**src/rtl/uart_pkg.sv**
```systemverilog
// Shared definitions for the memory-mapped UART transmitter.
//   - uart_state_e : serial engine states
//   - register offsets and the address bit that selects between them
//   - STATUS word bit positions
package uart_pkg;

  typedef enum logic [1:0] {
    IDLE  = 2'd0,
    START = 2'd1,
    DATA  = 2'd2,
    STOP  = 2'd3
  } uart_state_e;

  localparam logic [10:0] TXDATA_OFS = 11'h000;
  localparam logic [10:0] STATUS_OFS = 11'h004;

  // The two registers differ only in this byte-address bit.
  localparam int REG_SEL_BIT = 2;

  localparam int FULL_BIT  = 0;
  localparam int EMPTY_BIT = 1;
  localparam int BUSY_BIT  = 2;
  localparam int OVF_BIT   = 3;
  localparam int COUNT_LSB = 8;

endpackage

```
**src/rtl/sync_fifo.sv**
```systemverilog
// Synchronous FIFO with first-word-fall-through read.
// Ports:
//   clk, rst      : clock, synchronous active-high reset
//   push, din     : enqueue din when push and (not full, or a pop happens this cycle)
//   pop, dout     : dout is the head entry; pop advances it (ignored when empty)
//   full, empty   : occupancy flags
//   count         : number of entries, 0..DEPTH
module sync_fifo #(
  parameter int WIDTH = 8,
  parameter int DEPTH = 8
) (
  input  logic                     clk,
  input  logic                     rst,
  input  logic                     push,
  input  logic [WIDTH-1:0]         din,
  input  logic                     pop,
  output logic [WIDTH-1:0]         dout,
  output logic                     full,
  output logic                     empty,
  output logic [$clog2(DEPTH):0]   count
);

  localparam int AW = $clog2(DEPTH);

  logic [WIDTH-1:0] mem [DEPTH];
  logic [AW-1:0]    wr_ptr;
  logic [AW-1:0]    rd_ptr;
  logic [AW:0]      count_q;
  logic             do_push;
  logic             do_pop;

  assign full  = (count_q == (AW+1)'(DEPTH));
  assign empty = (count_q == '0);
  assign count = count_q;
  assign dout  = mem[rd_ptr];

  // A full FIFO still accepts a push when the head leaves in the same cycle.
  assign do_pop  = pop & ~empty;
  assign do_push = push & (~full | do_pop);

  always_ff @(posedge clk) begin
    if (do_push) begin
      mem[wr_ptr] <= din;
    end
  end

  always_ff @(posedge clk) begin
    if (rst) begin
      wr_ptr  <= '0;
      rd_ptr  <= '0;
      count_q <= '0;
    end else begin
      if (do_push) wr_ptr <= wr_ptr + 1'b1;
      if (do_pop)  rd_ptr <= rd_ptr + 1'b1;
      case ({do_push, do_pop})
        2'b10:   count_q <= count_q + 1'b1;
        2'b01:   count_q <= count_q - 1'b1;
        default: count_q <= count_q;
      endcase
    end
  end

endmodule

```
**src/rtl/mmio_uart_tx.sv**
```systemverilog
// Memory-mapped 8N1 UART transmitter on the CPU data-memory bus.
// Stores to TXDATA queue a byte; stores to STATUS clear the sticky overflow.
// Ports:
//   clk, rst        : clock, synchronous active-high reset
//   sel, mem_write  : bus access targets this block / store strobe
//   addr, wdata     : byte address (only addr[2] decoded) / store data
//   rdata           : combinational read data (STATUS word, else 0)
//   tx              : registered serial output, idle high
//   busy            : frame in flight or bytes waiting
//
// state | meaning
// IDLE  | line high, waiting for a queued byte
// START | start bit (low) for one bit time
// DATA  | eight data bits, LSB first
// STOP  | stop bit (high); back-to-back start if another byte waits
module mmio_uart_tx
  import uart_pkg::*;
#(
  parameter int CLKS_PER_BIT = 868,
  parameter int FIFO_DEPTH   = 8
) (
  input  logic        clk,
  input  logic        rst,
  input  logic        sel,
  input  logic        mem_write,
  input  logic [10:0] addr,
  input  logic [31:0] wdata,
  output logic [31:0] rdata,
  output logic        tx,
  output logic        busy
);

  localparam int BW = (CLKS_PER_BIT > 1) ? $clog2(CLKS_PER_BIT) : 1;
  localparam int CW = $clog2(FIFO_DEPTH) + 1;
  localparam logic [BW-1:0] BAUD_LAST = BW'(CLKS_PER_BIT - 1);

  uart_state_e   state_q, state_d;
  logic [BW-1:0] baud_q, baud_d;
  logic [2:0]    bit_q, bit_d;
  logic [7:0]    shift_q, shift_d;
  logic          tx_q, tx_d;
  logic          ovf_q;

  logic          fifo_pop;
  logic [7:0]    fifo_dout;
  logic          fifo_full;
  logic          fifo_empty;
  logic [CW-1:0] fifo_count;

  logic          push_req;
  logic          ovf_clr;
  logic          baud_last;
  logic [31:0]   status;
  logic          unused_bits;

  assign unused_bits = ^{addr[10:3], addr[1:0], wdata[31:8]};

  assign push_req = sel & mem_write & ~addr[REG_SEL_BIT];
  assign ovf_clr  = sel & mem_write &  addr[REG_SEL_BIT];

  sync_fifo #(
    .WIDTH(8),
    .DEPTH(FIFO_DEPTH)
  ) u_fifo (
    .clk  (clk),
    .rst  (rst),
    .push (push_req),
    .din  (wdata[7:0]),
    .pop  (fifo_pop),
    .dout (fifo_dout),
    .full (fifo_full),
    .empty(fifo_empty),
    .count(fifo_count)
  );

  assign baud_last = (baud_q == BAUD_LAST);

  always_comb begin
    state_d  = state_q;
    baud_d   = baud_last ? '0 : baud_q + 1'b1;
    bit_d    = bit_q;
    shift_d  = shift_q;
    tx_d     = tx_q;
    fifo_pop = 1'b0;
    case (state_q)
      IDLE: begin
        baud_d = '0;
        bit_d  = '0;
        if (!fifo_empty) begin
          fifo_pop = 1'b1;
          shift_d  = fifo_dout;
          tx_d     = 1'b0;
          state_d  = START;
        end
      end
      START: begin
        if (baud_last) begin
          tx_d    = shift_q[0];
          bit_d   = '0;
          state_d = DATA;
        end
      end
      DATA: begin
        if (baud_last) begin
          if (bit_q == 3'd7) begin
            tx_d    = 1'b1;
            bit_d   = '0;
            state_d = STOP;
          end else begin
            bit_d   = bit_q + 1'b1;
            shift_d = shift_q >> 1;
            tx_d    = shift_q[1];
          end
        end
      end
      STOP: begin
        if (baud_last) begin
          bit_d = '0;
          // Chain straight into the next start bit so queued bytes leave
          // with no idle-high gap.
          if (!fifo_empty) begin
            fifo_pop = 1'b1;
            shift_d  = fifo_dout;
            tx_d     = 1'b0;
            state_d  = START;
          end else begin
            state_d = IDLE;
          end
        end
      end
      default: state_d = IDLE;
    endcase
  end

  always_ff @(posedge clk) begin
    if (rst) begin
      state_q <= IDLE;
      baud_q  <= '0;
      bit_q   <= '0;
      shift_q <= '0;
      tx_q    <= 1'b1;
    end else begin
      state_q <= state_d;
      baud_q  <= baud_d;
      bit_q   <= bit_d;
      shift_q <= shift_d;
      tx_q    <= tx_d;
    end
  end

  // A dropped push needs full with no pop; fifo_pop only asserts when non-empty.
  always_ff @(posedge clk) begin
    if (rst) begin
      ovf_q <= 1'b0;
    end else if (ovf_clr) begin
      ovf_q <= 1'b0;
    end else if (push_req && fifo_full && !fifo_pop) begin
      ovf_q <= 1'b1;
    end
  end

  assign tx   = tx_q;
  assign busy = (state_q != IDLE) | ~fifo_empty;

  always_comb begin
    status                   = '0;
    status[FULL_BIT]         = fifo_full;
    status[EMPTY_BIT]        = fifo_empty;
    status[BUSY_BIT]         = busy;
    status[OVF_BIT]          = ovf_q;
    status[COUNT_LSB +: CW]  = fifo_count;
  end

  assign rdata = (sel && addr[REG_SEL_BIT]) ? status : 32'h0;

endmodule

```
**config.mk**
```make
export PLATFORM = asap7
export DESIGN_NAME = mmio_uart_tx
export DESIGN_NICKNAME = d
export VERILOG_FILES = /design/src/rtl/uart_pkg.sv /design/src/rtl/sync_fifo.sv /design/src/rtl/mmio_uart_tx.sv
export SDC_FILE = /design/constraint.sdc
export NUM_CORES = 1
export LEC_CHECK = 0
export BUFFER_PORTS_ARGS = -buffer_cell BUFx2_ASAP7_75t_R
export CAP_MARGIN = 20
export CORE_ASPECT_RATIO = 0.8
export CORE_MARGIN = 1
export CORE_UTILIZATION = 58
export CORNER = TC
export DETAILED_ROUTE_END_ITERATION = 10
export MAX_ROUTING_LAYER = M5
export PLACE_DENSITY = 0.89
export SETUP_SLACK_MARGIN = 40.0
export SYNTH_ARGS = -nofsm -noshare
export SYNTH_HDL_FRONTEND = slang
export SYNTH_SLANG_ARGS = --single-unit
export TNS_END_PERCENT = 30
```
**constraint.sdc**
```tcl
# times in ps, capacitances in fF
create_clock -name clk -period 390 [get_ports clk]
set_clock_uncertainty 10 [all_clocks]
set_input_delay 97.5 -clock clk [delete_from_list [all_inputs] [get_ports clk]]
set_output_delay 97.5 -clock clk [all_outputs]
set_load 10 [all_outputs]
```
**asap7_excerpts/config.mk**
```make
# Excerpt of asap7/config.mk
# The design's config.mk overrides what is set with ?=.
export DONT_USE_CELLS          = *x1p*_ASAP7* *xp*_ASAP7*
export DONT_USE_CELLS          += SDF* ICG*
export IO_PLACER_H             ?= M4
export IO_PLACER_V             ?= M5
export MIN_ROUTING_LAYER       ?= M2
export MIN_CLK_ROUTING_LAYER   ?= M4
export MAX_ROUTING_LAYER       ?= M7
```
**asap7_excerpts/tech.lef**
```lef
# Excerpt of asap7/lef/asap7_tech_1x_201209.lef
LAYER M2
  TYPE ROUTING ;
  DIRECTION HORIZONTAL ;
  WIDTH 0.018 ;
  PITCH 0.045 0.036 ;
END M2
LAYER M3
  TYPE ROUTING ;
  DIRECTION VERTICAL ;
  PITCH 0.036 ;
  WIDTH 0.018 ;
END M3
LAYER M4
  TYPE ROUTING ;
  DIRECTION HORIZONTAL ;
  PITCH 0.048 ;
  WIDTH 0.024 ;
END M4
LAYER M5
  TYPE ROUTING ;
  DIRECTION VERTICAL ;
  PITCH 0.048 ;
  WIDTH 0.024 ;
END M5
LAYER M6
  TYPE ROUTING ;
  DIRECTION HORIZONTAL ;
  PITCH 0.064 ;
  WIDTH 0.032 ;
END M6
LAYER M7
  TYPE ROUTING ;
  DIRECTION VERTICAL ;
  PITCH 0.064 ;
  WIDTH 0.032 ;
  TYPE ROUTING ;
  DIRECTION VERTICAL ;
END M7
# Excerpt of asap7/lef/asap7sc7p5t_28_R_1x_220121a.lef
SITE asap7sc7p5t
  CLASS CORE ;
  SIZE 0.054 BY 0.270 ;
END asap7sc7p5t
```
**asap7_excerpts/setRC.tcl**
```tcl
# Excerpt of asap7/setRC.tcl
# kohm/um and fF/um, for estimates until the routed wires are extracted.
set_layer_rc -layer M2 -resistance 4.62311E-02 -capacitance 1.84542E-01
set_layer_rc -layer M3 -resistance 3.63251E-02 -capacitance 1.53955E-01
set_layer_rc -layer M4 -resistance 2.03083E-02 -capacitance 1.89434E-01
set_layer_rc -layer M5 -resistance 1.93005E-02 -capacitance 1.71593E-01
set_layer_rc -layer M6 -resistance 1.18619E-02 -capacitance 1.76146E-01
set_layer_rc -layer M7 -resistance 1.25311E-02 -capacitance 1.47030E-01
set_wire_rc -signal -resistance 3.23151E-02 -capacitance 1.73323E-01
set_wire_rc -clock -resistance 5.13971E-02 -capacitance 1.44549E-01
```
**asap7_excerpts/cells.lib**
```liberty
/* Excerpt of the cell library that the flow read, with its values unchanged. It holds, for a
   selection of cell families, the type with the most instances after synthesis of run 1. It also
   covers part of the worst setup path after synthesis of run 1. Some of that path's arcs have their
   delay table, in full. Units and nominal conditions, the same in each file, are given once. Other
   cells, attributes and tables are omitted. */
/* asap7/lib/NLDM/asap7sc7p5t_OA_RVT_TT_nldm_211120.lib.gz */
library (asap7sc7p5t_OA_RVT_TT_nldm_211120) {
  delay_model : table_lookup;
  capacitive_load_unit (1,ff);
  leakage_power_unit : "1pW";
  time_unit : "1ps";
  voltage_unit : "1V";
  input_threshold_pct_fall : 50;
  input_threshold_pct_rise : 50;
  nom_temperature : 25;
  nom_voltage : 0.7;
  output_threshold_pct_fall : 50;
  output_threshold_pct_rise : 50;
  slew_lower_threshold_pct_fall : 10;
  slew_lower_threshold_pct_rise : 10;
  slew_upper_threshold_pct_fall : 90;
  slew_upper_threshold_pct_rise : 90;
  operating_conditions (PVT_0P7V_25C) {
    process : 1;
    temperature : 25;
    voltage : 0.7;
  }
  cell (OA21x2_ASAP7_75t_R) {
    area : 0.10206;
    leakage_power () {
      value : 177.822;
    }
    pin (Y) {
      direction : output;
      function : "(A1 * B) + (A2 * B)";
    }
    pin (A1) {
      direction : input;
      capacitance : 0.554684;
      rise_capacitance : 0.547145;
      fall_capacitance : 0.554684;
    }
    pin (A2) {
      direction : input;
      capacitance : 0.584891;
      rise_capacitance : 0.583924;
      fall_capacitance : 0.584891;
    }
    pin (B) {
      direction : input;
      capacitance : 0.572654;
      rise_capacitance : 0.572654;
      fall_capacitance : 0.565111;
    }
  }
}
/* asap7/lib/NLDM/asap7sc7p5t_SEQ_RVT_TT_nldm_220123.lib */
library (asap7sc7p5t_SEQ_RVT_TT_nldm_220123) {
  lu_table_template (delay_template_7x7) {
    variable_1 : input_net_transition;
    variable_2 : total_output_net_capacitance;
  }
  cell (DFFHQNx1_ASAP7_75t_R) {
    area : 0.2916;
    leakage_power () {
      value : 229.737;
    }
    pin (QN) {
      direction : output;
      function : "IQN";
      timing () {
        related_pin : "CLK";
        timing_sense : non_unate;
        timing_type : rising_edge;
        cell_fall (delay_template_7x7) {
          index_1 ("5, 10, 20, 40, 80, 160, 320");
          index_2 ("0.72, 1.44, 2.88, 5.76, 11.52, 23.04, 46.08");
          values ( \
            "45.3965, 50.6291, 58.9449, 71.3712, 92.0028, 130.155, 205.035", \
            "47.1353, 52.3665, 60.6831, 73.1098, 93.7363, 131.906, 206.78", \
            "50.4067, 55.6394, 63.9543, 76.3841, 97.0178, 135.181, 210.049", \
            "56.0443, 61.2689, 69.5821, 82.014, 102.663, 140.816, 215.688", \
            "63.7522, 69.0054, 77.3232, 89.7627, 110.403, 148.556, 223.446", \
            "74.2208, 79.4393, 87.7537, 100.194, 120.85, 159.017, 233.905", \
            "88.24, 93.4425, 101.744, 114.199, 134.848, 173.039, 247.907" \
          );
        }
      }
    }
    pin (CLK) {
      direction : input;
      capacitance : 0.474736;
      rise_capacitance : 0.474467;
      fall_capacitance : 0.474736;
    }
    pin (D) {
      direction : input;
      capacitance : 0.558822;
      rise_capacitance : 0.558822;
      fall_capacitance : 0.555706;
    }
    ff (IQN,IQNN) {
      clocked_on : "CLK";
      next_state : "!D";
    }
  }
}
/* asap7/lib/NLDM/asap7sc7p5t_SIMPLE_RVT_TT_nldm_211120.lib.gz */
library (asap7sc7p5t_SIMPLE_RVT_TT_nldm_211120) {
  lu_table_template (delay_template_7x7_x1) {
    variable_1 : input_net_transition;
    variable_2 : total_output_net_capacitance;
  }
  cell (AND3x1_ASAP7_75t_R) {
    area : 0.08748;
    pin (Y) {
      direction : output;
      function : "(A * B * C)";
      timing () {
        related_pin : "A";
        timing_sense : positive_unate;
        timing_type : combinational;
        cell_fall (delay_template_7x7_x1) {
          index_1 ("5, 10, 20, 40, 80, 160, 320");
          index_2 ("0.72, 1.44, 2.88, 5.76, 11.52, 23.04, 46.08");
          values ( \
            "13.8112, 16.4635, 21.3228, 30.7402, 49.4313, 86.7502, 161.356", \
            "15.6351, 18.288, 23.1611, 32.5894, 51.2921, 88.6078, 163.219", \
            "18.9512, 21.6271, 26.5199, 35.9318, 54.6413, 91.9571, 166.57", \
            "23.537, 26.3348, 31.3535, 40.8428, 59.5461, 96.8448, 171.485", \
            "29.7724, 32.7589, 37.8929, 47.4787, 66.1869, 103.551, 178.252", \
            "37.9195, 41.2183, 46.6015, 56.2347, 74.942, 112.38, 187.077", \
            "48.4817, 52.2812, 58.1497, 68.1006, 86.8403, 124.176, 199.018" \
          );
        }
      }
    }
    pin (A) {
      direction : input;
      capacitance : 0.589755;
      rise_capacitance : 0.589102;
      fall_capacitance : 0.589755;
    }
    pin (B) {
      direction : input;
      capacitance : 0.553015;
      rise_capacitance : 0.553015;
      fall_capacitance : 0.541101;
    }
    pin (C) {
      direction : input;
      capacitance : 0.55229;
      rise_capacitance : 0.55229;
      fall_capacitance : 0.539277;
    }
  }
  cell (NAND2x1_ASAP7_75t_R) {
    area : 0.08748;
    leakage_power () {
      value : 91.2355;
    }
    pin (Y) {
      direction : output;
      function : "(!A) + (!B)";
      timing () {
        related_pin : "A";
        timing_sense : negative_unate;
        timing_type : combinational;
        cell_rise (delay_template_7x7_x1) {
          index_1 ("5, 10, 20, 40, 80, 160, 320");
          index_2 ("0.72, 1.44, 2.88, 5.76, 11.52, 23.04, 46.08");
          values ( \
            "10.3771, 13.3413, 19.1228, 30.5845, 53.379, 98.8811, 189.833", \
            "12.0925, 15.154, 20.9162, 32.3863, 55.2153, 100.62, 191.583", \
            "15.7507, 18.7545, 24.5881, 36.0576, 58.8838, 104.254, 195.214", \
            "21.3315, 25.3203, 32.1452, 43.7216, 66.2966, 111.945, 202.613", \
            "29.1912, 34.8475, 43.9521, 58.3469, 81.6269, 126.7, 217.199", \
            "40.4332, 48.1528, 60.5689, 80.4883, 110.823, 157.212, 247.532", \
            "57.4361, 67.6185, 84.5849, 111.54, 153.242, 214.379, 309.309" \
          );
        }
      }
    }
    pin (A) {
      direction : input;
      capacitance : 0.990183;
      rise_capacitance : 0.990183;
      fall_capacitance : 0.953971;
    }
    pin (B) {
      direction : input;
      capacitance : 0.990331;
      rise_capacitance : 0.988843;
      fall_capacitance : 0.990331;
    }
  }
}
```
### Yosys cells after proc, flatten, opt, wreduce, memory -nomap -nowiden

Memory sizes are Yosys's and may differ from the RTL's. A register that Yosys moved wholly into a read port is not among the register bits.
Cells that the tools add are included.

* add/subtract/negate cells: 6
* muxes and demuxes: 31
* reduce and logical (&&, ||, !) cells: 16
* bitwise logic cells: 10
* eq/ne operators: 15

Operator list (count)
* 2-to-1 mux 8 bit: 4
* case mux 8 bit (3 select lines): 1
* 2-to-1 mux 3 bit: 5
* 2-to-1 mux 12 bit: 1
* inequality test 2 bit, second input constant: 6
* adder 10 x 1 -> 10 bit, second input constant: 1
* == test 10 bit, second input constant: 1
* 2-to-1 mux 1 bit: 10
* 2-to-1 mux 2 bit: 5
* adder 3 x 1 -> 3 bit, second input constant: 3
* case mux 3 bit (3 select lines): 1
* case mux 2 bit (4 select lines): 1
* case mux 4 bit (2 select lines): 1
* == test 2 bit, second input constant: 3
* bitwise AND 1 bit: 5
* AND reduction 5 bit: 1
* adder 4 x 1 -> 4 bit, second input constant: 1
* == test 2 x 1 -> 1 bit, second input constant: 2
* == test 4 bit, second input constant: 1
* logical NOT 4 bit: 1
* case mux 1 bit (4 select lines): 1
* AND reduction 4 bit: 1
* nonzero test 2 bit: 2
* OR reduction 2 bit: 2
* 13 further kinds: 18

* output and inout port bits: 34
* logic and storage cells: 88
* memories: 1
* bits of input ports: 47
* bits in writable memories: 64
* register bits after elaboration: 35

Memory list
* u_fifo.mem: depth 8, width 8, rd ports 1, clocked after Yosys merged registers in 1, write ports 1, line sync_fifo.sv:25 `logic [WIDTH-1:0] mem [DEPTH];`

### Logic depth before layout (Yosys ltp)

Gate-level depths: netlist of run 1.

* depth in word-level cells: 9
* gate-level depth with buffers: 11
* depth with buffers taken out: 9

### By module

From an unflattened synthesis of run 1, not the netlist that was laid out.

* cell total of the unflattened synthesis: 634
* area, all modules: 76.530 um^2

Modules (own cells, without submodules)
* sync_fifo: area an instance 54.631 um^2, cells an instance 452, instances 1
* mmio_uart_tx: area an instance 21.899 um^2, cells an instance 182, instances 1

### Worst setup path after synthesis of run 1

Ideal clock, no wire load.

* kind: reg-to-output
* from: reg u_fifo.count_q[0], in the netlist u_fifo.count[0]
* to: out rdata[2]
* slack: 19.8 ps
* stages on the path, launching flop included: 5
* buffers on the path: 0
* arrival time: 262.7 ps
* required time: 282.5 ps
* cells stage by stage: DFFHQNx1 -> AND3x1 -> AND2x2 -> NAND2x1 -> AND3x1

* word-level cells in the longest chain between the ends: 4

Ends and longest elaborated chain
* from (decl): line sync_fifo.sv:28 `logic [AW:0] count_q;`
* from (signal assigned): line sync_fifo.sv:56 `2'b10: count_q <= count_q + 1'b1;`
* from (signal assigned): line sync_fifo.sv:57 `2'b01: count_q <= count_q - 1'b1;`
* from (signal assigned): line sync_fifo.sv:58 `default: count_q <= count_q;`
* logical NOT 4 bit: line sync_fifo.sv:33 `assign empty = (count_q == '0);`
* NOT 1 bit: line mmio_uart_tx.sv:163 `assign busy = (state_q != IDLE) | ~fifo_empty;`
* OR 1 bit: line mmio_uart_tx.sv:163
* net busy: line mmio_uart_tx.sv:30 `output logic busy`
* 2-to-1 mux 12 bit: line mmio_uart_tx.sv:174 `assign rdata = (sel && addr[REG_SEL_BIT]) ? status : 32'h0;`
* to (decl): line mmio_uart_tx.sv:28 `output logic [31:0] rdata,`

The timed path passes the listed nets, and every way through them passes these cells.

### Worst setup path after layout of run 1

* from: reg u_fifo.count_q[0], in the netlist u_fifo.count[0]
* to: out rdata[2]

* word-level cells in the longest chain between the ends: 4

Ends and longest elaborated chain (line)
* logical NOT 4 bit: sync_fifo.sv:33
* NOT 1 bit: mmio_uart_tx.sv:163
* OR 1 bit: mmio_uart_tx.sv:163
* 2-to-1 mux 12 bit: mmio_uart_tx.sv:174

No other way between the ends.

### The excerpt's cells in the synthesized netlist of run 1

Cells by type
* DFFHQNx1: count 102, area 29.743 um^2
* NAND2x1: count 91, area 7.961 um^2
* OA21x2: count 66, area 6.736 um^2
* AND3x1: count 17, area 1.487 um^2
* types not in the excerpt (28): count 306, area 28.781 um^2
* total: count 582, area 74.708 um^2

### Cell delays on the worst setup path before layout of run 1

Ideal clock, no wire load.

* kind: reg-to-output
* launch clock arrival: 0.0 ps

Arc by arc
* DFFHQNx1: timing arc CLK -> QN, edges rise -> fall, input transition 0.0 ps, load capacitance 3.78 fF, arc delay 61.1 ps
* AND3x1: timing arc A -> Y, edges fall -> fall, input transition 40.6 ps, load capacitance 3.47 fF, arc delay 33.4 ps
* AND2x2: timing arc B -> Y, edges fall -> fall, input transition 26.5 ps, load capacitance 6.47 fF, arc delay 36.1 ps
* NAND2x1: timing arc A -> Y, edges fall -> rise, input transition 26.6 ps, load capacitance 10.55 fF, arc delay 57.5 ps
* AND3x1: timing arc C -> Y, edges rise -> rise, input transition 99.5 ps, load capacitance 10.00 fF, arc delay 74.6 ps

* arrival time: 262.7 ps
* required time: 282.5 ps
* slack: 19.8 ps

==> results of run 1 <==
## flip-flops by register name (all words and copies together), names as in the netlist, named ones only
| register | cells |
|---|---|
| shift_q | 8 |
| tx | 1 |
| u_fifo.mem | 64 |
| u_fifo.rd_ptr | 3 |
| baud_q | 10 |
| u_fifo.count | 4 |
| state_q | 2 |
| u_fifo.wr_ptr | 3 |
| bit_q | 3 |
| ovf_q | 1 |
## timing repair
action	in CTS	in global routing
pin swaps	2	0
resized for setup	6	1
setup endpoints to repair	5	4
setup buffers	10	1
## metrics by stage
stage               power, W  area, µm²  utilization
finish               0.00103       79.4        0.629
global route         0.00106       79.4        0.629
floorplan           0.000776       75.8            -
CTS                  0.00103       79.3        0.628
global placement    0.000802       75.8        0.601
detailed placement  0.000808       75.8        0.601
## layer usage
layer	GRT usage	vias to the layer above
M7	-	-
M6	-	0
M5	0.0186	0
M4	0.0328	47
M3	0.178	281
M2	0.213	2616
M1	-	1967
## power by group through the flow
stage | combinational [W] | sequential (W) | clock, W
final | 0.000412 | 0.000417 | 0.000204
after global routing | 0.000428 | 0.000420 | 0.000214
after CTS | 0.000405 | 0.000417 | 0.000206
after detailed placement | 0.000375 | 0.000433 | 0
after global placement | 0.000370 | 0.000432 | 0
after floorplan | 0.000352 | 0.000424 | 0
## placed cells by master (no fill, tap or decap), types with 15 or more instances in the layout
| master | instances |
|---|---|
| AND2x2_ASAP7_75t_R | 37 |
| AND3x1_ASAP7_75t_R | 15 |
| AO21x1_ASAP7_75t_R | 56 |
| BUFx2_ASAP7_75t_R | 21 |
| BUFx3_ASAP7_75t_R | 24 |
| DFFHQNx1_ASAP7_75t_R | 102 |
| INVx1_ASAP7_75t_R | 25 |
| NAND2x1_ASAP7_75t_R | 89 |
| OA21x2_ASAP7_75t_R | 66 |
| OR3x1_ASAP7_75t_R | 21 |
| TIELOx1_ASAP7_75t_R | 24 |
## area by class of cell
| type | instances | share of cell area |
|---|---|---|
| multi-input combinational | 393 | 0.491 |
| sequential | 102 | 0.375 |
| timing repair buffer | 49 | 0.0531 |
| tap | 74 | 0.0272 |
| clock buffer | 14 | 0.0252 |
| inverter | 25 | 0.0138 |
| tie | 24 | 0.0132 |
| clock inverter | 2 | 0.00239 |
## final timing paths
path                                endpoint  slack [ps]  depth (start not counted)
hold reg to reg      shift_q[5]$_SDFFE_PP0P_          42                          1
setup / recovery                    rdata[2]          27                          5
hold / removal         bit_q[2]$_SDFFE_PP0P_          42                          2
setup reg to reg  u_fifo.mem[7][6]$_DFFE_PP_          55                          9
## logic make-up (layout without fill, tap and decap cells)
kind of cell,count (synthesis),count (layout),synth area share
other cells,1,24,0.000585
compound gates,174,174,0.242
buf+inv,86,90,0.0839
fa+ha+maj,1,1,0.00273
flops,102,102,0.398
xor+xnor,5,5,0.0107
simple gates,213,213,0.262
==> summary.json, run 1 <==
{
  "crit_path_max_incr_delay": {"value": 60, "unit": "ps"},
  "gp_congestion": {"value": 0.608},
  "endpoint_kind": {"value": "output pin"},
  "maxClockFrequency": {"value": 2.76, "unit": "GHz"},
  "syn-cell-area": {"value": 74.7, "unit": "µm²"},
  "clkTransAtPathRegs": {"value": 30, "unit": "ps"},
  "postSynthAreaPerCell": {"value": 0.128, "unit": "µm²"},
  "floorplan.initialDensity": {"value": 0.592},
  "timing.final.ws_setup": {"value": 27.4, "unit": "ps"},
  "cpMaxStageDelayCell": {"value": "DFFHQNx1_ASAP7_75t_R"},
  "number_of_global_route_vias_before_repair": {"value": 4510},
  "critical_path_class": {"value": "flip-flop to output pin"},
  "rr_startpoint": {"value": "baud_q[1]$_SDFF_PP0_"},
  "clock_sink_count": {"value": 102},
  "final_layout_size_suffix_gt1_frac": {"value": 0.337},
  "die_height": {"value": 12.2, "unit": "µm"},
  "multiInputGateArea": {"value": 39.0, "unit": "µm²"},
  "synth-main-ff-cell": {"value": "DFFHQNx1_ASAP7_75t_R"},
  "floorplan.rows": {"value": 37},
  "synth_top_area_share": {"value": 0.398},
  "cp_data_arrival_time": {"value": 255, "unit": "ps"},
  "max-clock-path-buffers": {"value": 2},
  "place_worst_setup_slack": {"value": 19.9, "unit": "ps"},
  "synthTopCellsByCount": {"value": "DFFHQNx1_ASAP7_75t_R, NAND2x1_ASAP7_75t_R, OA21x2_ASAP7_75t_R"},
  "regArea": {"value": 29.7, "unit": "µm²"},
  "final_hold_vio_count": {"value": 0},
  "wl_per_cell": {"value": 1.88, "unit": "µm"},
  "num_vias": {"value": 4911},
  "post-synth-top-count-cell": {"value": "DFFHQNx1_ASAP7_75t_R"},
  "synth_area_leader_cell": {"value": "DFFHQNx1_ASAP7_75t_R"},
  "hold_path_class": {"value": "primary input to flip-flop"},
  "period_share": {"value": 0.930},
  "cts_tree": {"value": "built"},
  "synth.yosys.seq_area_share": {"value": 0.398},
  "hp-start": {"value": "rst"},
  "post-dp-hpwl": {"value": 884, "unit": "µm"},
  "route.antenna.remaining_nets": {"value": 0},
  "filler_cell_count": {"value": 604},
  "chipWidth": {"value": 14.7, "unit": "µm"},
  "ys_ff_latch": {"value": 102},
  "port_buffers": {"value": 22},
  "ys_async_sr_fraction": {"value": 0},
  "clock-root-buffer": {"value": "BUFx4_ASAP7_75t_R"},
  "pwr-share-clk": {"value": 0.198},
  "synth_cells": {"value": 582},
  "nets": {"value": 652},
  "cts.hold.buffers_added": {"value": 0},
  "power.share.sequential": {"value": 0.404},
  "placed_cells_incl_taps": {"value": 656},
  "p_sw_frac": {"value": 0.349},
  "antenna_cells_inserted": {"value": 0},
  "cp_num_buf_inv": {"value": 1},
  "globalRouteTotalUtil": {"value": 0.118},
  "synth-warning-count": {"value": 1},
  "cts_inserted_buffers": {"value": 9},
  "area_delta_synth_final": {"value": 6.28, "unit": "%"},
  "worst_pin_slew": {"value": 107, "unit": "ps"},
  "critical_path.top_delay_family": {"value": "simple AND/OR/NAND/NOR gates"},
  "crit_required": {"value": 283, "unit": "ps"},
  "static-leakage-power": {"value": 73.9, "unit": "nW"},
  "dr_wl_m3": {"value": 614, "unit": "µm"},
  "hold-worst-slack": {"value": 41.8, "unit": "ps"},
  "finalWorstPathRequiredPeriod": {"value": 363, "unit": "ps"},
  "setup_tns": {"value": 0, "unit": "ps"},
  "drt_pass1_iterations": {"value": 4},
  "crit_path_start_kind": {"value": "flip-flop"},
  "path_cells": {"value": "AND3x4 > AND2x4 > NAND2x2 > AND3x2 > BUFx6f"},
  "run_status": {"value": "complete, no violations"},
  "route.top_layer_used": {"value": "M5"},
  "grt_max_degree": {"value": 29},
  "first_iter_violations": {"value": 95},
  "internal_power": {"value": 0.000673, "unit": "W"},
  "fp.coreArea": {"value": 126, "unit": "µm²"},
  "slew_headroom": {"value": 0.667},
  "crit_fanout": {"value": 3},
  "drt-m2-wl": {"value": 514, "unit": "µm"},
  "setup_viol": {"value": 0},
  "pwr_density_cell": {"value": 13000, "unit": "mW/mm²"},
  "post-route-drc-count": {"value": 0},
  "routed-wl-m4": {"value": 128, "unit": "µm"},
  "maxCapViolCount": {"value": 0},
  "startpoint": {"value": "u_fifo.count[0]$_SDFFE_PP0P_"},
  "io-pin-count": {"value": 81},
  "irDropWorstVdd": {"value": 3.39, "unit": "mV"},
  "unrepaired_setup_endpoints_after_global_routing": {"value": "true"},
  "fp.dieArea": {"value": 178, "unit": "µm²"},
  "final-max-slew-violation-count": {"value": 0},
  "power.combinational.fraction": {"value": 0.398},
  "grt_pass1_wl": {"value": 2.11, "unit": "mm"},
  "ctsHtreeMaxLevel": {"value": 3},
  "netlist_top_cells_area": {"value": "DFFHQNx1_ASAP7_75t_R, NAND2x1_ASAP7_75t_R, OA21x2_ASAP7_75t_R"},
  "p_switching": {"value": 0.000360, "unit": "W"},
  "grt_remaining_overflow": {"value": 0},
  "routed_wirelength": {"value": 1.29, "unit": "mm"},
  "layoutNonFillerInstCount": {"value": 683},
  "clock_latency_on_the_worst_skew_pair": {"value": 68, "unit": "ps"},
  "number_of_vias_per_cell": {"value": 7.19},
  "post_synth_num_cell_types": {"value": 32}
}
Note: power is estimated with default switching activity, not from simulation.
==> run 2, diff against run 1 <==
SETUP_SLACK_MARGIN = unset   (was 40.0)
==> run 2 against run 1 <==
  * Combinational power decreased by 5.3%
  * Routed wire length fell by 3.2%
  * Register-to-register slack got worse by 18 ps
  * Critical path depth stayed put
  * First-iteration DRC count is 1.1% lower
  * Utilization shrank 0.83 points
  * Maximum frequency decreased by 2.9%
  * Design area down 1.3%
  * Worst setup slack lost 11 ps
  * Largest cell class unchanged
  * Highest routed layer unchanged
==> summary.json, run 2 (synthesized netlist as in run 1, its figures left out) <==
{
  "nets": {"value": 646, "change": "-0.92%"},
  "maxCapViolCount": {"value": 0, "change": "unchanged"},
  "worst_pin_slew": {"value": 145, "unit": "ps", "change": "+38.5 ps"},
  "layout.cells.most_common": {"value": "DFFHQNx1_ASAP7_75t_R"},
  "cp_data_arrival_time": {"value": 266, "unit": "ps", "change": "+11 ps"},
  "wl_per_cell": {"value": 1.84, "unit": "µm", "change": "-2.3%"},
  "setup_viol": {"value": 0, "change": "unchanged"},
  "clock_latency_on_the_worst_skew_pair": {"value": 68, "unit": "ps", "change": "about the same"},
  "placed_cells_incl_taps": {"value": 658, "change": "+0.30%"},
  "largest_register_ff_count": {"value": 64, "change": "unchanged"},
  "io-pin-count": {"value": 81, "change": "unchanged"},
  "clkTransAtPathRegs": {"value": 29, "unit": "ps", "change": "about the same"},
  "antenna_cells_inserted": {"value": 0, "change": "unchanged"},
  "critical_path_class": {"value": "flip-flop to output pin"},
  "layoutNonFillerInstCount": {"value": 677, "change": "-0.88%"},
  "startpoint": {"value": "u_fifo.count[0]$_SDFFE_PP0P_"},
  "globalRouteTotalUtil": {"value": 0.116, "change": "-0.00232"},
  "depth_of_the_worst_register_to_register_path": {"value": 8, "change": "-1"},
  "drt_pass1_iterations": {"value": 4, "change": "unchanged"},
  "max_flop_register": {"value": "u_fifo.mem"},
  "floorplan.rows": {"value": 37, "change": "unchanged"},
  "rr_startpoint": {"value": "baud_q[1]$_SDFF_PP0_"},
  "slew_headroom": {"value": 0.547, "change": "-0.120"},
  "layout_common_cells": {"value": "DFFHQNx1_ASAP7_75t_R, NAND2x1_ASAP7_75t_R, OA21x2_ASAP7_75t_R"},
  "endpoint_kind": {"value": "output pin"},
  "fp.coreArea": {"value": 126, "unit": "µm²", "change": "unchanged"},
  "run_status": {"value": "complete, no violations"},
  "finalWorstPathRequiredPeriod": {"value": 373, "unit": "ps", "change": "+10.9 ps"},
  "timing.reg2reg.setup_slack": {"value": 37, "unit": "ps", "change": "-18 ps"},
  "gp_congestion": {"value": 0.587, "change": "-3.6%"},
  "clock-root-buffer": {"value": "BUFx4_ASAP7_75t_R"},
  "unrepaired_setup_endpoints_after_global_routing": {"value": "false"},
  "post-route-drc-count": {"value": 0, "change": "unchanged"},
  "number_of_global_route_vias_before_repair": {"value": 4486, "change": "-0.53%"},
  "crit_required": {"value": 283, "unit": "ps", "change": "about the same"},
  "irDropWorstVdd": {"value": 3.74, "unit": "mV", "change": "+10%"},
  "grt_pass1_wl": {"value": 2.08, "unit": "mm", "change": "-1.6%"},
  "die_height": {"value": 12.2, "unit": "µm", "change": "unchanged"},
  "first_iter_violations": {"value": 94, "change": "-1.1%"},
  "clock_sink_count": {"value": 102, "change": "unchanged"},
  "crit_fanout": {"value": 8, "change": "+5"},
  "routed_wirelength": {"value": 1.25, "unit": "mm", "change": "-3.2%"},
  "route.antenna.remaining_nets": {"value": 0, "change": "unchanged"},
  "crit_path_start_kind": {"value": "flip-flop"},
  "area_delta_synth_final": {"value": 4.88, "unit": "%"},
  "max-clock-path-buffers": {"value": 2, "change": "unchanged"},
  "cts_inserted_buffers": {"value": 9, "change": "unchanged"},
  "cts_tree": {"value": "built"},
  "grt_max_degree": {"value": 29, "change": "unchanged"},
  "pwr_density_cell": {"value": 12600, "unit": "mW/mm²", "change": "-2.8%"},
  "num_vias": {"value": 4853, "change": "-1.2%"},
  "chipWidth": {"value": 14.7, "unit": "µm", "change": "unchanged"},
  "final-max-slew-violation-count": {"value": 0, "change": "unchanged"},
  "final_hold_vio_count": {"value": 0, "change": "unchanged"},
  "floorplan.initialDensity": {"value": 0.592, "change": "unchanged"},
  "static-leakage-power": {"value": 71.8, "unit": "nW", "change": "-2.7%"},
  "grt_remaining_overflow": {"value": 0, "change": "unchanged"},
  "number_of_vias_per_cell": {"value": 7.17, "change": "-0.31%"},
  "maxClockFrequency": {"value": 2.68, "unit": "GHz", "change": "-2.9%"},
  "hold_path_class": {"value": "flip-flop to flip-flop"},
  "largest_registers": {"value": "u_fifo.mem (64), baud_q (10), shift_q (8)"},
  "fp.dieArea": {"value": 178, "unit": "µm²", "change": "unchanged"},
  "period_share": {"value": 0.958, "change": "+0.0279"},
  "r2r-end": {"value": "u_fifo.mem[7][4]$_DFFE_PP_"},
  "port_buffers": {"value": 22, "change": "unchanged"},
  "final_layout_size_suffix_gt1_frac": {"value": 0.325, "change": "-0.0116"},
  "crit_end": {"value": "rdata[2]"},
  "setup_tns": {"value": 0, "unit": "ps", "change": "unchanged"},
  "ctsHtreeMaxLevel": {"value": 3, "change": "unchanged"},
  "post-dp-hpwl": {"value": 867, "unit": "µm", "change": "-2.0%"}
}
## run 2: cell count changes in the layout (fill, tap and decap cells not counted), sizes merged
cell and change:
CKINVDC +1, BUF -7
## run 2: critical path: stages, from the launching register on
cell and delay [ps]:
DFFHQNx1_ASAP7_75t_R 61, AND3x2_ASAP7_75t_R 42, AND2x4_ASAP7_75t_R 31, NAND2x1_ASAP7_75t_R 14, AND3x1_ASAP7_75t_R 20, BUFx3_ASAP7_75t_R 28
## run 2: timing repair
| item | 4_1_cts | 5_1_grt |
|---|---|---|
| hold buffers | 0 | 0 |
| setup buffers | 3 | 0 |
| setup endpoints to repair | 2 | 1 |
| resized for setup | 2 | 1 |
| endpoints found under the hold margin | 0 | 0 |
## run 2: where the power goes
part | switching [W] | internal [W]
combinational | 0.000216 | 0.000174
sequential | 0.0000331 | 0.000381
clock | 0.000103 | 0.0000830
total | 0.000353 | 0.000638
## run 2: layer usage
metal / vias up / routed length, µm / GRT usage
M1: 1955 / - / -
M4: 40 / 128 / 0.0308
M3: 269 / 593 / 0.168
M2: 2589 / 490 / 0.217
M7: - / 0 / -
M6: 0 / 0 / -
M5: 0 / 33 / 0.0202
## run 2: worst min path at each step
stage	start	to	slack (ps)	depth (start not counted)
final	shift_q[7]$_SDFFE_PP0P_	shift_q[7]$_SDFFE_PP0P_	41	1
after global routing	rst	bit_q[2]$_SDFFE_PP0P_	39	2
after CTS	rst	bit_q[2]$_SDFFE_PP0P_	41	2
after detailed placement	shift_q[5]$_SDFFE_PP0P_	shift_q[5]$_SDFFE_PP0P_	41	1
after global placement	shift_q[3]$_SDFFE_PP0P_	shift_q[3]$_SDFFE_PP0P_	41	1
after floorplan	shift_q[7]$_SDFFE_PP0P_	shift_q[7]$_SDFFE_PP0P_	40	1
## run 2: layout make-up
class | instances | area (µm²)
Multi-Input combinational cell | 393 | 38.7
Clock buffer | 13 | 1.66
Timing Repair Buffer | 43 | 3.46
Sequential cell | 102 | 29.7
Tie cell | 24 | 1.05
Inverter | 25 | 1.09
Fill cell | 603 | 47.9
Tap cell | 74 | 2.16
Clock inverter | 3 | 0.467
## run 2: per-stage QoR
| stage | hold slack [ps] | instance area, µm² | util | setup WS [ps] | total power, W |
|---|---|---|---|---|---|
| 6_report | 41.4 | 78.4 | 0.621 | 16.5 | 0.000991 |
| 4_1_cts | 40.7 | 78.3 | 0.621 | 8.20 | 0.000990 |
| 3_3_place_gp | 41.1 | 75.9 | 0.601 | 20.3 | 0.000801 |
| 2_1_floorplan | 39.6 | 75.7 | - | 19.8 | 0.000774 |
| 5_1_grt | 39.4 | 78.4 | 0.621 | 5.38 | 0.00102 |
| 3_5_place_dp | 41.4 | 75.9 | 0.601 | 17.2 | 0.000807 |
==> run 3, diff against run 2 <==
PLACE_DENSITY = unset   (was 0.89)
PLACE_DENSITY_LB_ADDON = 0.3   (was unset)
clock period = 410 ps   (was 390 ps; I/O delays follow)
==> run 3 against run 2 <==
  * Flip-flop and latch count unchanged
  * Clock power decreased by 9%
  * First-iteration DRC count decreased by 2.1%
  * Non-clock buffer count decreased by 3
  * Power decreased by 6.1%
  * Worst hold slack got worse by 0.59 ps
  * Die area unchanged
  * Critical path depth unchanged
  * Global-route usage decreased by 0.084 points
  * Routed wire length decreased by 0.56%
  * Largest cell class unchanged
  * Largest power group unchanged
  * Highest routed layer unchanged
==> summary.json, run 3 (synthesized netlist as in run 1, its figures left out) <==
{
  "cp_data_arrival_time": {"value": 277, "unit": "ps", "change": "+11 ps"},
  "floorplan.rows": {"value": 37, "change": "unchanged"},
  "pwr_density_cell": {"value": 12000, "unit": "mW/mm²", "change": "-5.3%"},
  "final_hold_vio_count": {"value": 0, "change": "unchanged"},
  "final-max-slew-violation-count": {"value": 0, "change": "unchanged"},
  "dr_wl_m3": {"value": 559, "unit": "µm", "change": "-5.7%"},
  "largest_registers": {"value": "u_fifo.mem (64), baud_q (10), shift_q (8)"},
  "irDropWorstVdd": {"value": 3.02, "unit": "mV", "change": "-19%"},
  "die_height": {"value": 12.2, "unit": "µm", "change": "unchanged"},
  "io-pin-count": {"value": 81, "change": "unchanged"},
  "largest_register_ff_count": {"value": 64, "change": "unchanged"},
  "max_flop_register": {"value": "u_fifo.mem"},
  "routed_wirelength": {"value": 1.24, "unit": "mm", "change": "-0.56%"},
  "port_buffers": {"value": 22, "change": "unchanged"},
  "fp.coreArea": {"value": 126, "unit": "µm²", "change": "unchanged"},
  "endpoint_kind": {"value": "output pin"},
  "crit_path_start_kind": {"value": "flip-flop"},
  "crit_fanout": {"value": 8, "change": "unchanged"},
  "clock_sink_count": {"value": 102, "change": "unchanged"},
  "post-dp-hpwl": {"value": 863, "unit": "µm", "change": "-0.48%"},
  "clkTransAtPathRegs": {"value": 27, "unit": "ps", "change": "-2 ps"},
  "layout.cells.most_common": {"value": "DFFHQNx1_ASAP7_75t_R"},
  "final_layout_size_suffix_gt1_frac": {"value": 0.319, "change": "-0.00618"},
  "drt_pass1_iterations": {"value": 3, "change": "-1"},
  "grt_max_degree": {"value": 29, "change": "unchanged"},
  "antenna_cells_inserted": {"value": 0, "change": "unchanged"},
  "fp.dieArea": {"value": 178, "unit": "µm²", "change": "unchanged"},
  "chipWidth": {"value": 14.7, "unit": "µm", "change": "unchanged"},
  "worst_pin_slew": {"value": 187, "unit": "ps", "change": "+41.7 ps"},
  "first_iter_violations": {"value": 92, "change": "-2.1%"},
  "hold_path_depth": {"value": 1, "change": "unchanged"},
  "placed_cells_incl_taps": {"value": 655, "change": "-0.46%"},
  "gp_congestion": {"value": 0.594, "change": "+1.3%"},
  "post-route-drc-count": {"value": 0, "change": "unchanged"},
  "grt_remaining_overflow": {"value": 0, "change": "unchanged"},
  "hold_path_class": {"value": "flip-flop to flip-flop"},
  "globalRouteTotalUtil": {"value": 0.115, "change": "-0.000842"},
  "drt-m2-wl": {"value": 532, "unit": "µm", "change": "+8.6%"},
  "setup_tns": {"value": 0, "unit": "ps", "change": "unchanged"},
  "critical_path_class": {"value": "flip-flop to output pin"},
  "maxCapViolCount": {"value": 0, "change": "unchanged"},
  "num_vias": {"value": 4834, "change": "-0.39%"},
  "static-leakage-power": {"value": 71.0, "unit": "nW", "change": "-1.1%"},
  "cts_tree": {"value": "built"},
  "cts.hold.buffers_added": {"value": 0, "change": "unchanged"},
  "number_of_global_route_vias_before_repair": {"value": 4552, "change": "+1.5%"},
  "run_status": {"value": "complete, no violations"},
  "floorplan.initialDensity": {"value": 0.592, "change": "unchanged"},
  "max-clock-path-buffers": {"value": 2, "change": "unchanged"},
  "number_of_vias_per_cell": {"value": 7.18, "change": "+0.20%"},
  "ctsHtreeMaxLevel": {"value": 3, "change": "unchanged"},
  "cts_inserted_buffers": {"value": 9, "change": "unchanged"},
  "wl_per_cell": {"value": 1.84, "unit": "µm", "change": "about the same"},
  "depth_of_the_worst_register_to_register_path": {"value": 9, "change": "+1"},
  "area_delta_synth_final": {"value": 3.98, "unit": "%"},
  "grt_pass1_wl": {"value": 2.07, "unit": "mm", "change": "-0.38%"},
  "layoutNonFillerInstCount": {"value": 673, "change": "-0.59%"},
  "clock_latency_on_the_worst_skew_pair": {"value": 68, "unit": "ps", "change": "about the same"},
  "period_share": {"value": 0.951},
  "finalWorstPathRequiredPeriod": {"value": 390, "unit": "ps"},
  "maxClockFrequency": {"value": 2.56, "unit": "GHz"},
  "routed-wl-m4": {"value": 110, "unit": "µm", "change": "-14%"},
  "setup_viol": {"value": 0, "change": "unchanged"},
  "route.top_layer_used": {"value": "M5"},
  "layout_common_cells": {"value": "DFFHQNx1_ASAP7_75t_R, NAND2x1_ASAP7_75t_R, OA21x2_ASAP7_75t_R"},
  "route.antenna.remaining_nets": {"value": 0, "change": "unchanged"},
  "clock-root-buffer": {"value": "BUFx4_ASAP7_75t_R"},
  "unrepaired_setup_endpoints_after_global_routing": {"value": "false"},
  "nets": {"value": 643, "change": "-0.46%"},
  "crit_required": {"value": 298, "unit": "ps", "change": "+15 ps"},
  "slew_headroom": {"value": 0.416, "change": "-0.130"}
}
## run 3: through the flow
stage / worst slack [ps] / cell area, µm² / total power (W) / hold WS (ps) / util
finish: 20.0 / 77.7 / 0.000930 / 40.8 / 0.615
global route: 6.81 / 77.7 / 0.000959 / 42.6 / 0.615
CTS: 8.24 / 77.6 / 0.000930 / 41.1 / 0.615
detailed placement: 31.6 / 75.6 / 0.000766 / 41.3 / 0.599
global placement: 33.3 / 75.6 / 0.000762 / 41.1 / 0.599
floorplan: 34.8 / 75.7 / 0.000736 / 39.6 / -
## run 3: path summary, 6_finish.rpt
check | slack [ps] | startpoint | to
max reg2reg | 55 | baud_q[0]$_SDFF_PP0_ | u_fifo.count[2]$_SDFFE_PP0P_
min | 41 | shift_q[3]$_SDFFE_PP0P_ | shift_q[3]$_SDFFE_PP0P_
min reg2reg | 41 | shift_q[3]$_SDFFE_PP0P_ | shift_q[3]$_SDFFE_PP0P_
max | 20 | u_fifo.count[2]$_SDFFE_PP0P_ | rdata[2]
## run 3: report_power, final
part	internal (W)	leakage [nW]	total, W	switching (W)
Sequential	0.000363	22.4	0.000396	0.0000334
Combinational	0.000163	46.4	0.000365	0.000202
Clock	0.0000746	2.22	0.000169	0.0000946
## run 3: repair_timing
item | in CTS | in global routing
setup endpoints to repair | 1 | 1
setup buffers | 3 | 0
resized for setup | 0 | 1
## run 3: critical path: stages (launching register included)
cell and delay [ps]:
DFFHQNx1_ASAP7_75t_R 59, AND3x1_ASAP7_75t_R 35, AND2x4_ASAP7_75t_R 32, NAND2x1_ASAP7_75t_R 20
AND3x1_ASAP7_75t_R 26, BUFx2_ASAP7_75t_R 37
## run 3: final cells by class
class                      instances  area, µm²
fill                             663       48.6
multi-input combinational        393       38.7
sequential                       102       29.7
timing repair buffer              40       3.18
tap                               74       2.16
clock buffer                      13       1.60
inverter                          25       1.09
tie                               24       1.05
clock inverter                     2      0.146
## run 3: routing by layer
metal | global-route usage | up-vias
M1 | - | 1948
M4 | 0.0292 | 39
M7 | - | -
M3 | 0.162 | 234
M2 | 0.215 | 2613
M5 | 0.0274 | 0
M6 | - | 0
